$ cat config.mk
export PLATFORM = ihp-sg13g2
export DESIGN_NAME = proc_mem_arb
export DESIGN_NICKNAME = d
export VERILOG_FILES = /design/src/rtl/proc_mem_arb_pkg.sv /design/src/rtl/sat_counter.sv /design/src/rtl/proc_mem_arb.sv
export SDC_FILE = /design/constraint.sdc
export NUM_CORES = 1
export LEC_CHECK = 0
export BUFFER_PORTS_ARGS = -buffer_cell sg13g2_buf_1
export CORE_MARGIN = 30
export CORE_UTILIZATION = 32
export CTS_BUF_LIST = sg13g2_buf_16
export DETAILED_ROUTE_END_ITERATION = 7
export PLACE_DENSITY = 0.89
export SLEW_MARGIN = 0
export SYNTH_ARGS = -nofsm -noshare
export SYNTH_HDL_FRONTEND = slang
export SYNTH_SLANG_ARGS = --single-unit
$ cat constraint.sdc
create_clock -name clk -period 1.23 [get_ports clk]
set_clock_uncertainty 0.2 [all_clocks]
set_input_delay 0 -clock clk [delete_from_list [all_inputs] [get_ports clk]]
set_output_delay 0 -clock clk [all_outputs]
set_load 0.1 [all_outputs]
$ cat src/rtl/proc_mem_arb_pkg.sv
// Shared types and constants for the processor instruction/data memory arbiter.
package proc_mem_arb_pkg;

    typedef enum logic [1:0] {
        IDLE   = 2'd0,
        BUSY_I = 2'd1,
        BUSY_D = 2'd2
    } state_e;

    localparam logic MEMREQ_READ  = 1'b0;
    localparam logic MEMREQ_WRITE = 1'b1;

    // Starve count width; holds STARVE_MAX values 1..15.
    localparam int STARVE_W = 4;

endpackage

$ cat src/rtl/sat_counter.sv
// Saturating up-counter with enable and synchronous clear.
module sat_counter #(
    parameter int W = 32
) (
    input  logic         clk,
    input  logic         clr_i,
    input  logic         en_i,
    output logic [W-1:0] cnt_o
);

    logic [W-1:0] cnt_q;
    logic [W-1:0] cnt_d;

    // Next value: hold at all-ones once reached.
    always_comb begin
        cnt_d = cnt_q;
        if (en_i && (cnt_q != {W{1'b1}})) begin
            cnt_d = cnt_q + W'(1);
        end
    end

    // Counter register with synchronous clear.
    always_ff @(posedge clk) begin
        if (clr_i) begin
            cnt_q <= '0;
        end else begin
            cnt_q <= cnt_d;
        end
    end

    assign cnt_o = cnt_q;

endmodule

$ cat src/rtl/proc_mem_arb.sv
// Arbiter sharing one single-ported, variable-latency memory between the
// instruction-fetch port (I) and the data port (D). One outstanding
// transaction at a time; D has priority unless I has been starved for
// STARVE_MAX consecutive D grants.
// Handshake: a request transfers in a cycle where its val and rdy are both
// high; requesters hold val and fields stable until rdy; rdy is only raised
// in IDLE when the memory's memreq_rdy is high. Responses are one-cycle pulses.
// Optional statistics counters are built when MEM_ARB_STATS_EN is defined.
module proc_mem_arb
    import proc_mem_arb_pkg::*;
#(
    parameter int STARVE_MAX = 4
) (
    input  logic        clk,
    input  logic        rst,
    input  logic        imemreq_val,
    output logic        imemreq_rdy,
    input  logic [31:0] imemreq_addr,
    output logic        imemresp_val,
    output logic [31:0] imemresp_data,
    input  logic        dmemreq_val,
    output logic        dmemreq_rdy,
    input  logic        dmemreq_type,
    input  logic [31:0] dmemreq_addr,
    input  logic [31:0] dmemreq_wdata,
    output logic        dmemresp_val,
    output logic [31:0] dmemresp_rdata,
    output logic        memreq_val,
    input  logic        memreq_rdy,
    output logic        memreq_type,
    output logic [31:0] memreq_addr,
    output logic [31:0] memreq_wdata,
    input  logic        memresp_val,
    input  logic [31:0] memresp_data,
    output logic [31:0] stat_igrant,
    output logic [31:0] stat_dgrant,
    output logic [31:0] stat_conflict,
    output state_e      dbg_state_o
);

    localparam logic [STARVE_W-1:0] STARVE_LIM = STARVE_W'(STARVE_MAX);

    state_e              state_q, state_d;
    logic [STARVE_W-1:0] starve_q, starve_d;
    logic                i_wins;

    // I wins only when D is absent or I has hit the starvation limit.
    assign i_wins = imemreq_val && (!dmemreq_val || (starve_q == STARVE_LIM));

    // Next-state, grant, starve-count and output steering.
    always_comb begin
        state_d        = state_q;
        starve_d       = starve_q;
        imemreq_rdy    = 1'b0;
        dmemreq_rdy    = 1'b0;
        imemresp_val   = 1'b0;
        imemresp_data  = '0;
        dmemresp_val   = 1'b0;
        dmemresp_rdata = '0;
        memreq_val     = 1'b0;
        memreq_type    = MEMREQ_READ;
        memreq_addr    = '0;
        memreq_wdata   = '0;
        case (state_q)
            IDLE: begin
                if (i_wins) begin
                    memreq_val  = 1'b1;
                    memreq_type = MEMREQ_READ;
                    memreq_addr = imemreq_addr;
                    if (memreq_rdy) begin
                        imemreq_rdy = 1'b1;
                        starve_d    = '0;
                        state_d     = BUSY_I;
                    end
                end else if (dmemreq_val) begin
                    memreq_val   = 1'b1;
                    memreq_type  = dmemreq_type;
                    memreq_addr  = dmemreq_addr;
                    memreq_wdata = dmemreq_wdata;
                    if (memreq_rdy) begin
                        dmemreq_rdy = 1'b1;
                        state_d     = BUSY_D;
                        if (!imemreq_val) begin
                            starve_d = '0;
                        end else if (starve_q != STARVE_LIM) begin
                            starve_d = starve_q + STARVE_W'(1);
                        end
                    end
                end
            end
            BUSY_I: begin
                if (memresp_val) begin
                    imemresp_val  = 1'b1;
                    imemresp_data = memresp_data;
                    state_d       = IDLE;
                end
            end
            BUSY_D: begin
                if (memresp_val) begin
                    dmemresp_val   = 1'b1;
                    dmemresp_rdata = memresp_data;
                    state_d        = IDLE;
                end
            end
            default: state_d = IDLE;
        endcase
    end

    // State and starve-count registers.
    always_ff @(posedge clk) begin
        if (rst) begin
            state_q  <= IDLE;
            starve_q <= '0;
        end else begin
            state_q  <= state_d;
            starve_q <= starve_d;
        end
    end

    assign dbg_state_o = state_q;

`ifdef MEM_ARB_STATS_EN
    logic conflict;
    assign conflict = (state_q == IDLE) && imemreq_val && dmemreq_val;

    sat_counter #(.W(32)) u_stat_igrant (
        .clk   (clk),
        .clr_i (rst),
        .en_i  (imemreq_rdy),
        .cnt_o (stat_igrant)
    );

    sat_counter #(.W(32)) u_stat_dgrant (
        .clk   (clk),
        .clr_i (rst),
        .en_i  (dmemreq_rdy),
        .cnt_o (stat_dgrant)
    );

    sat_counter #(.W(32)) u_stat_conflict (
        .clk   (clk),
        .clr_i (rst),
        .en_i  (conflict),
        .cnt_o (stat_conflict)
    );
`else
    assign stat_igrant   = '0;
    assign stat_dgrant   = '0;
    assign stat_conflict = '0;
`endif

endmodule

==> results.yml, run 1 <==
power:
  power_frac_comb_pct: 77.9
  switchingPower_mw: 1.866
  p_leak_nw: 297.6
  swShare_pct: 56.75
  total_power_mw: 3.288
  p_int_mw: 1.422
  pwr-share-clk_pct: 13.7
  power_density_nw_per_um2: 346.2
  seqPwrFrac_pct: 8.4
  ir_drop_mv: 3.407
logic_synthesis:
  yosys-top-cells-count: "buf_1, and2_1, inv_1, o21ai_1, nand4_1"
  yosysUniqueCellTypes: 28
  synth-seq-cells: 6
  synth_cells: 376
  synth_seq_area_share_pct: 8.052
  ys_warn_count: 1
  yosys.area.top_type: "and2_1"
  synth_top_cell_area_share_pct: 24.35
  yosysMostFrequentCell: "buf_1"
  synth.avg_cell_area_um2: 9.709
  netlist_top_cells_area: "and2_1, buf_1, nand4_1"
  netlist_area_um2: 3651
  synthFlopType: "dfrbpq_1"
global_route:
  grt_first_pass_wirelength_um: 35980
  grt_usage_pct: 12.49
  antenna_found_initial: 0
  grt_max_degree: 9
  grt_overflow: 0
  grt_pass1_vias: 3396
sta:
  finalCritPeriodShare_pct: 118.0
  hold_violations: 0
  hold_ws_ns: 0.03951
  maxSlewHeadroom_pct: 90.29
  period_needed_ns: 1.452
  tightest_slew_ns: 0.2434
  drv_fanout: 0
  fmaxAchievable_mhz: 688.9
  setup_ws_ns: -0.2217
  slew_violations: 0
  setup_viol: 72
  grt_setup_unrepaired: "true"
setup_path:
  r2r_end: "starve_q[3]"
  reg2regPathDepth: 6
  reg2reg_slack_ns: -0.04
  endpoint: "memreq_addr[27]"
  required_ns: 1.03
  end_kind: "output pin"
  critPathKind: "flip-flop to output pin"
  crit_path_start_kind: "flip-flop"
  worstPathArrival_ns: 1.25
  crit_fanout: 8
  worstReg2RegStart: "starve_q[2]"
  startpoint: "starve_q[2]"
outcome:
  violations: "negative setup slack"
  outcome: "finished, violations left"
route:
  drtPass1Iterations: 4
  wl_metal2_um: 14430
  vias_per_cell: 5.676
  metal3_length_um: 13270
  wire_per_inst_um: 44.28
  route.detailed.drc: 0
  vias: 3962
  drt-initial-drc-count: 548
  wirelength_um: 30910
  ant_nets: 0
  wl_metal4_um: 3212
clock_tree:
  clockRootBuffer: "buf_16"
  clock_sinks: 6
  path_clk_slew_ns: 0.02
  cts_made_buffers: 3
  htreeDepth: 1
  cts_tree: "done"
  clock_path_buffers: 2
  worstSkewPairLatency_ns: 0.12
final_layout:
  n_antenna_cell: 0
  final_nets: 834
  multi_input_area_um2: 2172
  drive_gt1_share_pct: 42.41
  postLayoutCoreUtil_pct: 84.22
  area_growth_pct: 160.2
  fill_cells: 306
  regArea_um2: 301.2
place:
  gp_congestion: 0.6658
  hpwl_um: 23120
  io_buffer_count: 270
floorplanning:
  die_h_um: 166.8
  core_area_um2: 11280
  fp.dieW_um: 166.8
  initial_core_util_pct: 32.37
  row_count: 28
  tapCellCount: 0
  die-area_um2: 27830
  num_io_pins: 367
hold_path:
  hp-class: "input port to output pin"
run:
  maxCapViolCount: 0
[critical path: stages (launching register included)]
cell,delay (ns)
dfrbpq_1,0.18
nor2b_2,0.14
a21o_1,0.17
buf_2,0.11
buf_8,0.09
nand4_1,0.14
o21ai_1,0.14
buf_8,0.17
[logic make-up after synthesis]
family	share of synthesized area (%)
buf+inv	37.38
flops	8.052
other cells	0.3976
simple gates	43.54
compound gates	10.63
[metrics by stage]
| stage | cells | setup slack, ns | setup TNS, ns | cell area [um^2] |
|---|---|---|---|---|
| after floorplan | 476 | -0.4908 | -15.33 | 4601 |
| after global placement | 665 | 0.03784 | 0 | 7962 |
| after detailed placement | 665 | -0.07271 | -1.352 | 7962 |
| after CTS | 692 | -0.1337 | -4.766 | 8822 |
| after global routing | 698 | -0.2746 | -14.00 | 9498 |
| final | 698 | -0.2217 | -10.78 | 9498 |
[layout make-up]
class | count | area share, %
repair buffers | 341 | 62.35
multi-input cells | 207 | 22.87
tie cells | 102 | 7.794
flip-flops and latches | 6 | 3.171
inverters | 38 | 2.330
clock buffers | 3 | 1.433
clock inverters | 1 | 0.05731
[power by group through the flow]
| stage | logic [mW] | registers (mW) | clock network, mW |
|---|---|---|---|
| 2_1_floorplan | 1.64 | 0.289 | 0 |
| 3_3_place_gp | 2.20 | 0.276 | 0 |
| 3_5_place_dp | 2.24 | 0.276 | 0 |
| 4_1_cts | 2.37 | 0.275 | 0.451 |
| 5_1_grt | 2.62 | 0.276 | 0.455 |
| 6_report | 2.56 | 0.276 | 0.450 |
[metal layers]
metal,GRT usage (%),part of all wire (%),up-vias
Metal1,-,-,1654
Metal2,31.54,47,1935
Metal3,19.31,43,373
Metal4,0.5080,10,0
Metal5,0,0,-
[flip-flops by register name (all words and copies together) (netlist names)]
signal / cells
starve_q: 4
dbg_state_o: 2
[cell usage in the layout (no fill, tap or decap), drive strengths merged, types with 2 or more instances in the layout]
| cell type | synthesis | final |
|---|---|---|
| a21oi | 3 | 3 |
| nor2 | 7 | 7 |
| dfrbpq | 6 | 6 |
| tiehi | 1 | 6 |
| tielo | 1 | 96 |
| nor2b | 3 | 3 |
| a22oi | 2 | 2 |
| inv | 38 | 39 |
| nand3b | 4 | 4 |
| and2 | 98 | 98 |
| o21ai | 36 | 36 |
| nand4 | 33 | 33 |
| nand2 | 5 | 5 |
| dlygate4sd3 | 0 | 3 |
| buf | 123 | 340 |
| nand3 | 8 | 8 |
| or4 | 2 | 2 |
| and3 | 2 | 2 |
[worst min-delay path by stage]
stage                             endpoint         startpoint  slack [ns]  depth (start not counted)
after global placement    memreq_wdata[31]  dmemreq_wdata[31]        0.04                          3
final                      memreq_wdata[3]   dmemreq_wdata[3]        0.04                          3
after CTS                   dbg_state_o[0]        imemreq_val        0.02                          3
after detailed placement  memreq_wdata[13]  dmemreq_wdata[13]        0.04                          3
after global routing      memreq_wdata[26]  dmemreq_wdata[26]        0.05                          3
after floorplan                starve_q[0]                rst       -0.15                          1
[repair_timing]
action                                  in CTS  in global routing
hold endpoints to repair                     4                  0
endpoints found under the setup margin     116                130
resized for setup                           54                 62
pin swaps                                   48                 34
hold buffers                                 4                  0
setup buffers                               19                 15
(Power assumes the default switching activity.)
==> run 2: changes to the inputs <==
==> constraint.sdc (replaced) <==
create_clock -name clk -period 1.23 [get_ports clk]
set_clock_uncertainty 0.2 [all_clocks]
set_input_delay 0.123 -clock clk [delete_from_list [all_inputs] [get_ports clk]]
set_output_delay 0.123 -clock clk [all_outputs]
set_load 0.1 [all_outputs]
==> run 2 against run 1 <==
Compared with the run above: the flow still finishes with violations (negative setup slack); design area shrank 6.0%; non-clock buffer count grew 9; power shrank 4.0%; final cell count grew 1.3%.
==> results.yml, run 2 (synthesized netlist as in run 1, its figures left out) <==
setup_path:
  worstPathArrival_ns: 1.20
  cp_slowest_cell: "a21o_2"
  critPathKind: "flip-flop to output pin"
  cp_cell_sequence: "nor2b_2, a21o_2, buf_8, nand4_1, o21ai_1, buf_8"
  slowest_delay_ns: 0.22
  crit_path_start_kind: "flip-flop"
  end_kind: "output pin"
  required_ns: 0.91
  crit_fanout: 8
  crit_top_cell: "buf_8"
final_layout:
  final_nets: 843
  area_growth_pct: 144.7
  layout_common_cells: "buf_1, buf_8, and2_2, tielo, inv_1"
  mostFrequentLayoutCell: "buf_1"
  final_area_um2: 8932
  drive_gt1_share_pct: 42.29
  top_register: "starve_q"
  largest_reg_flops: 4
  n_antenna_cell: 0
clock_tree:
  htreeDepth: 1
  clockRootBuffer: "buf_16"
  cts.hold.buffers_added: 0
  cts_tree: "done"
  path_clk_slew_ns: 0.02
  worstSkewPairLatency_ns: 0.12
  cts_made_buffers: 3
  clock_sinks: 6
  clock_path_buffers: 2
route:
  route.detailed.drc: 0
  vias_per_cell: 5.430
  ant_nets: 0
  vias: 3839
  wirelength_um: 28920
  wire_per_inst_um: 40.91
  drt-initial-drc-count: 488
  drtPass1Iterations: 5
global_route:
  grt_usage_pct: 11.97
  grt_overflow: 0
  antenna_found_initial: 0
  grt_max_degree: 9
  grt_first_pass_wirelength_um: 34590
  grt_pass1_vias: 3262
floorplanning:
  initial_core_util_pct: 32.37
  core_area_um2: 11280
  die_h_um: 166.8
  num_io_pins: 367
  fp.dieW_um: 166.8
  die-area_um2: 27830
  tapCellCount: 0
  row_count: 28
run:
  maxCapViolCount: 0
sta:
  setup_viol: 139
  period_needed_ns: 1.522
  grt_setup_unrepaired: "true"
  fmaxAchievable_mhz: 657.0
  slew_violations: 0
  setup_ws_ns: -0.2921
  hold_violations: 0
  tightest_slew_ns: 0.2375
  maxSlewHeadroom_pct: 90.53
  drv_fanout: 0
  setup_tns_ns: -24.61
  finalCritPeriodShare_pct: 123.7
power:
  switchingPower_mw: 1.825
  seqPwrFrac_pct: 8.7
  swShare_pct: 57.81
  ir_drop_mv: 3.346
  power_frac_comb_pct: 77.3
  p_int_mw: 1.332
  p_leak_nw: 312.9
  pwr-share-clk_pct: 14.0
  power_density_nw_per_um2: 353.4
outcome:
  violations: "negative setup slack"
  outcome: "finished, violations left"
place:
  preCtsSetupSlack_ns: -0.2005
  gp_congestion: 0.6720
  hpwl_um: 23820
  placed_area_um2: 8210
  io_buffer_count: 270
hold_path:
  hp-class: "input port to flip-flop"
==> run 2: worst max-delay path, delay by kind of cell (launching register included) <==
family / cells / cell delay [ns]
buf+inv: 2 / 0.26
simple gates: 2 / 0.29
flops: 1 / 0.17
compound gates: 2 / 0.35
==> run 2: power groups by stage <==
stage / sequential [mW] / combinational, mW / clock (mW)
floorplan: 0.289 / 1.64 / 0
global placement: 0.275 / 2.24 / 0
detailed placement: 0.276 / 2.28 / 0
CTS: 0.274 / 2.31 / 0.443
global route: 0.275 / 2.49 / 0.452
finish: 0.275 / 2.44 / 0.443
==> run 2: metrics by stage <==
step	hold slack [ns]	power, mW	instances	util (%)
after global routing	0.08473	3.218	707	79.20
after detailed placement	0.1843	2.554	677	72.80
after CTS	0.05562	3.030	691	75.60
after global placement	0.1647	2.514	677	72.80
final	0.07901	3.157	707	79.20
after floorplan	-0.02428	1.929	476	-
==> run 2: layout make-up <==
class / count / area, um^2
multi-input cells: 207 / 2172
clock buffers: 3 / 136.1
repair buffers: 350 / 5363
inverters: 38 / 217.7
fillers: 345 / 2346
clock inverters: 1 / 5.443
flip-flops and latches: 6 / 297.6
tie cells: 102 / 740.3
==> run 2: path summary, 6_finish.rpt <==
kind                                   endpoint  depth (start not counted)  slack, ns      startpoint
worst min register to register      starve_q[2]                          3       0.29     starve_q[2]
worst min-delay path                starve_q[0]                          2       0.08             rst
worst max register to register      starve_q[3]                          7      -0.09  dbg_state_o[1]
worst max-delay path            memreq_addr[24]                          6      -0.29     starve_q[2]
==> run 2: metal layers <==
layer	up-vias	track usage (%)	routed length [um]
Metal1	1667	-	-
Metal2	1867	29.89	14310
Metal3	303	18.26	12440
Metal4	2	1.143	2172
Metal5	-	0	5
==> run 2: timing repair <==
item / CTS / global route
setup endpoints to repair: 136 / 138
resized for setup: 20 / 30
pin swaps: 14 / 28
setup buffers: 10 / 17
==> run 3: changes to the inputs <==
--- a/config.mk
+++ b/config.mk
@@ -11,6 +11,7 @@
 export CTS_BUF_LIST = sg13g2_buf_16
 export DETAILED_ROUTE_END_ITERATION = 7
 export PLACE_DENSITY = 0.89
+export SKIP_CTS_REPAIR_TIMING = 1
 export SLEW_MARGIN = 0
 export SYNTH_ARGS = -nofsm -noshare
 export SYNTH_HDL_FRONTEND = slang
==> run 3 against run 2 <==
Compared with the run above: the run still ends with negative setup slack unresolved; register-to-register slack got worse by 0.03 ns; hold slack got worse by 0.0060 ns; worst setup slack got worse by 0.0083 ns; largest power group unchanged.
==> results.yml, run 3 (synthesized netlist as in run 1, its figures left out) <==
outcome:
  outcome: "finished, violations left"
  violations: "negative setup slack"
setup_path:
  critPathKind: "flip-flop to output pin"
  end_kind: "output pin"
  crit_top_cell: "buf_8"
  crit_fanout: 8
  cp_cell_sequence: "nor2b_2, a21o_2, buf_2, buf_8, nand4_1, o21ai_1, buf_8"
  cp_slowest_cell: "a21o_2"
  startpoint: "starve_q[2]"
  cp.depth: 7
  r2r_end: "starve_q[3]"
  endpoint: "memreq_addr[23]"
  required_ns: 0.91
  path_delay_family: "buffers and inverters"
  crit_buf_inv: 3
  reg2regPathDepth: 7
  worstPathArrival_ns: 1.21
  slowest_delay_ns: 0.18
  crit_path_start_kind: "flip-flop"
  worstReg2RegStart: "starve_q[2]"
  reg2reg_slack_ns: -0.12
sta:
  drv_fanout: 0
  hold_violations: 0
  grt_setup_unrepaired: "true"
  period_needed_ns: 1.530
  setup_ws_ns: -0.3004
  fmaxAchievable_mhz: 653.4
  hold_ws_ns: 0.07300
  slew_violations: 0
  maxSlewHeadroom_pct: 90.46
  tightest_slew_ns: 0.2393
  finalCritPeriodShare_pct: 124.4
  setup_viol: 134
clock_tree:
  clock_path_buffers: 2
  htreeDepth: 1
  path_clk_slew_ns: 0.02
  cts_tree: "done"
  cts_made_buffers: 3
  clock_sinks: 6
  worstSkewPairLatency_ns: 0.12
  clockRootBuffer: "buf_16"
global_route:
  grt_overflow: 0
  grt_max_degree: 9
  grt_usage_pct: 11.49
  antenna_found_initial: 0
  grt_pass1_vias: 3178
  grt_first_pass_wirelength_um: 33110
floorplanning:
  core_area_um2: 11280
  row_count: 28
  tapCellCount: 0
  die_h_um: 166.8
  die-area_um2: 27830
  initial_core_util_pct: 32.37
  num_io_pins: 367
  fp.dieW_um: 166.8
run:
  maxCapViolCount: 0
final_layout:
  final_area_um2: 8673
  final_nets: 829
  area_growth_pct: 137.6
  drive_gt1_share_pct: 42.86
  finalNonFillerCells: 693
  largest_reg_flops: 4
  top_register: "starve_q"
  n_antenna_cell: 0
  layout_common_cells: "buf_1, buf_8, and2_2, tielo, inv_1"
  mostFrequentLayoutCell: "buf_1"
place:
  hpwl_um: 23820
  io_buffer_count: 270
  placed_area_um2: 8210
  preCtsSetupSlack_ns: -0.2005
  gp_congestion: 0.6720
  dp.cells: 677
route:
  drtPass1Iterations: 5
  ant_nets: 0
  wirelength_um: 26380
  route.detailed.drc: 0
  vias: 3531
  drt-initial-drc-count: 294
  vias_per_cell: 5.095
  wire_per_inst_um: 38.07
power:
  ir_drop_mv: 9.263
  p_leak_nw: 316.7
  power_density_nw_per_um2: 358.5
hold_path:
  hp-class: "input port to flip-flop"
==> run 3: cell count changes in the layout (fill, tap and decap cells not counted) <==
cell | previous run | this run
buf_1 | 166 | 155
buf_16 | 9 | 5
buf_4 | 4 | 6
and3_1 | 1 | 0
and3_2 | 1 | 2
buf_8 | 155 | 154
inv_2 | 0 | 1
inv_4 | 2 | 1
==> run 3: per-stage QoR <==
| step | power (mW) | util (%) | setup TNS [ns] |
|---|---|---|---|
| floorplan | 1.929 | - | -26.71 |
| global placement | 2.514 | 72.80 | -2.711 |
| detailed placement | 2.554 | 72.80 | -6.184 |
| CTS | 2.998 | 74.05 | -22.19 |
| global route | 3.178 | 76.90 | -25.47 |
| finish | 3.109 | 76.90 | -19.59 |
==> run 3: how the worst min path moves through the flow <==
stage | from | to | slack [ns] | depth (start not counted)
floorplan | rst | starve_q[0] | -0.02 | 1
global placement | memresp_val | dbg_state_o[0] | 0.16 | 4
detailed placement | rst | starve_q[0] | 0.18 | 2
CTS | rst | starve_q[0] | 0.06 | 2
global route | rst | starve_q[0] | 0.08 | 2
finish | rst | starve_q[0] | 0.07 | 2
==> run 3: metal layers <==
layer   wire [um]  up-vias  track usage [%]
Metal5          0        -                0
Metal3      11560      243            17.99
Metal4       1821        0           0.6826
Metal1          -     1641                -
Metal2      13000     1647            28.54
==> run 3: layout make-up <==
| cell class | instances | area [um^2] |
|---|---|---|
| Sequential cell | 6 | 297.6 |
| Fill cell | 392 | 2605 |
| Timing Repair Buffer | 336 | 5108 |
| Clock buffer | 3 | 136.1 |
| Clock inverter | 1 | 5.443 |
| Tie cell | 102 | 740.3 |
| Multi-Input combinational cell | 207 | 2172 |
| Inverter | 38 | 214.1 |
==> run 3: power by group <==
part           internal [mW]  switching [mW]
Clock                  0.356          0.0838
Sequential             0.272         0.00223
Combinational          0.686            1.71
Total                   1.31            1.79
==> run 3: worst register-to-register path: stages, from the launching register on <==
cell and delay, ns:
dfrbpq_1 0.17, nor2b_2 0.09, a21o_2 0.19, buf_2 0.10
buf_8 0.09, buf_8 0.07, or4_1 0.18, o21ai_1 0.12
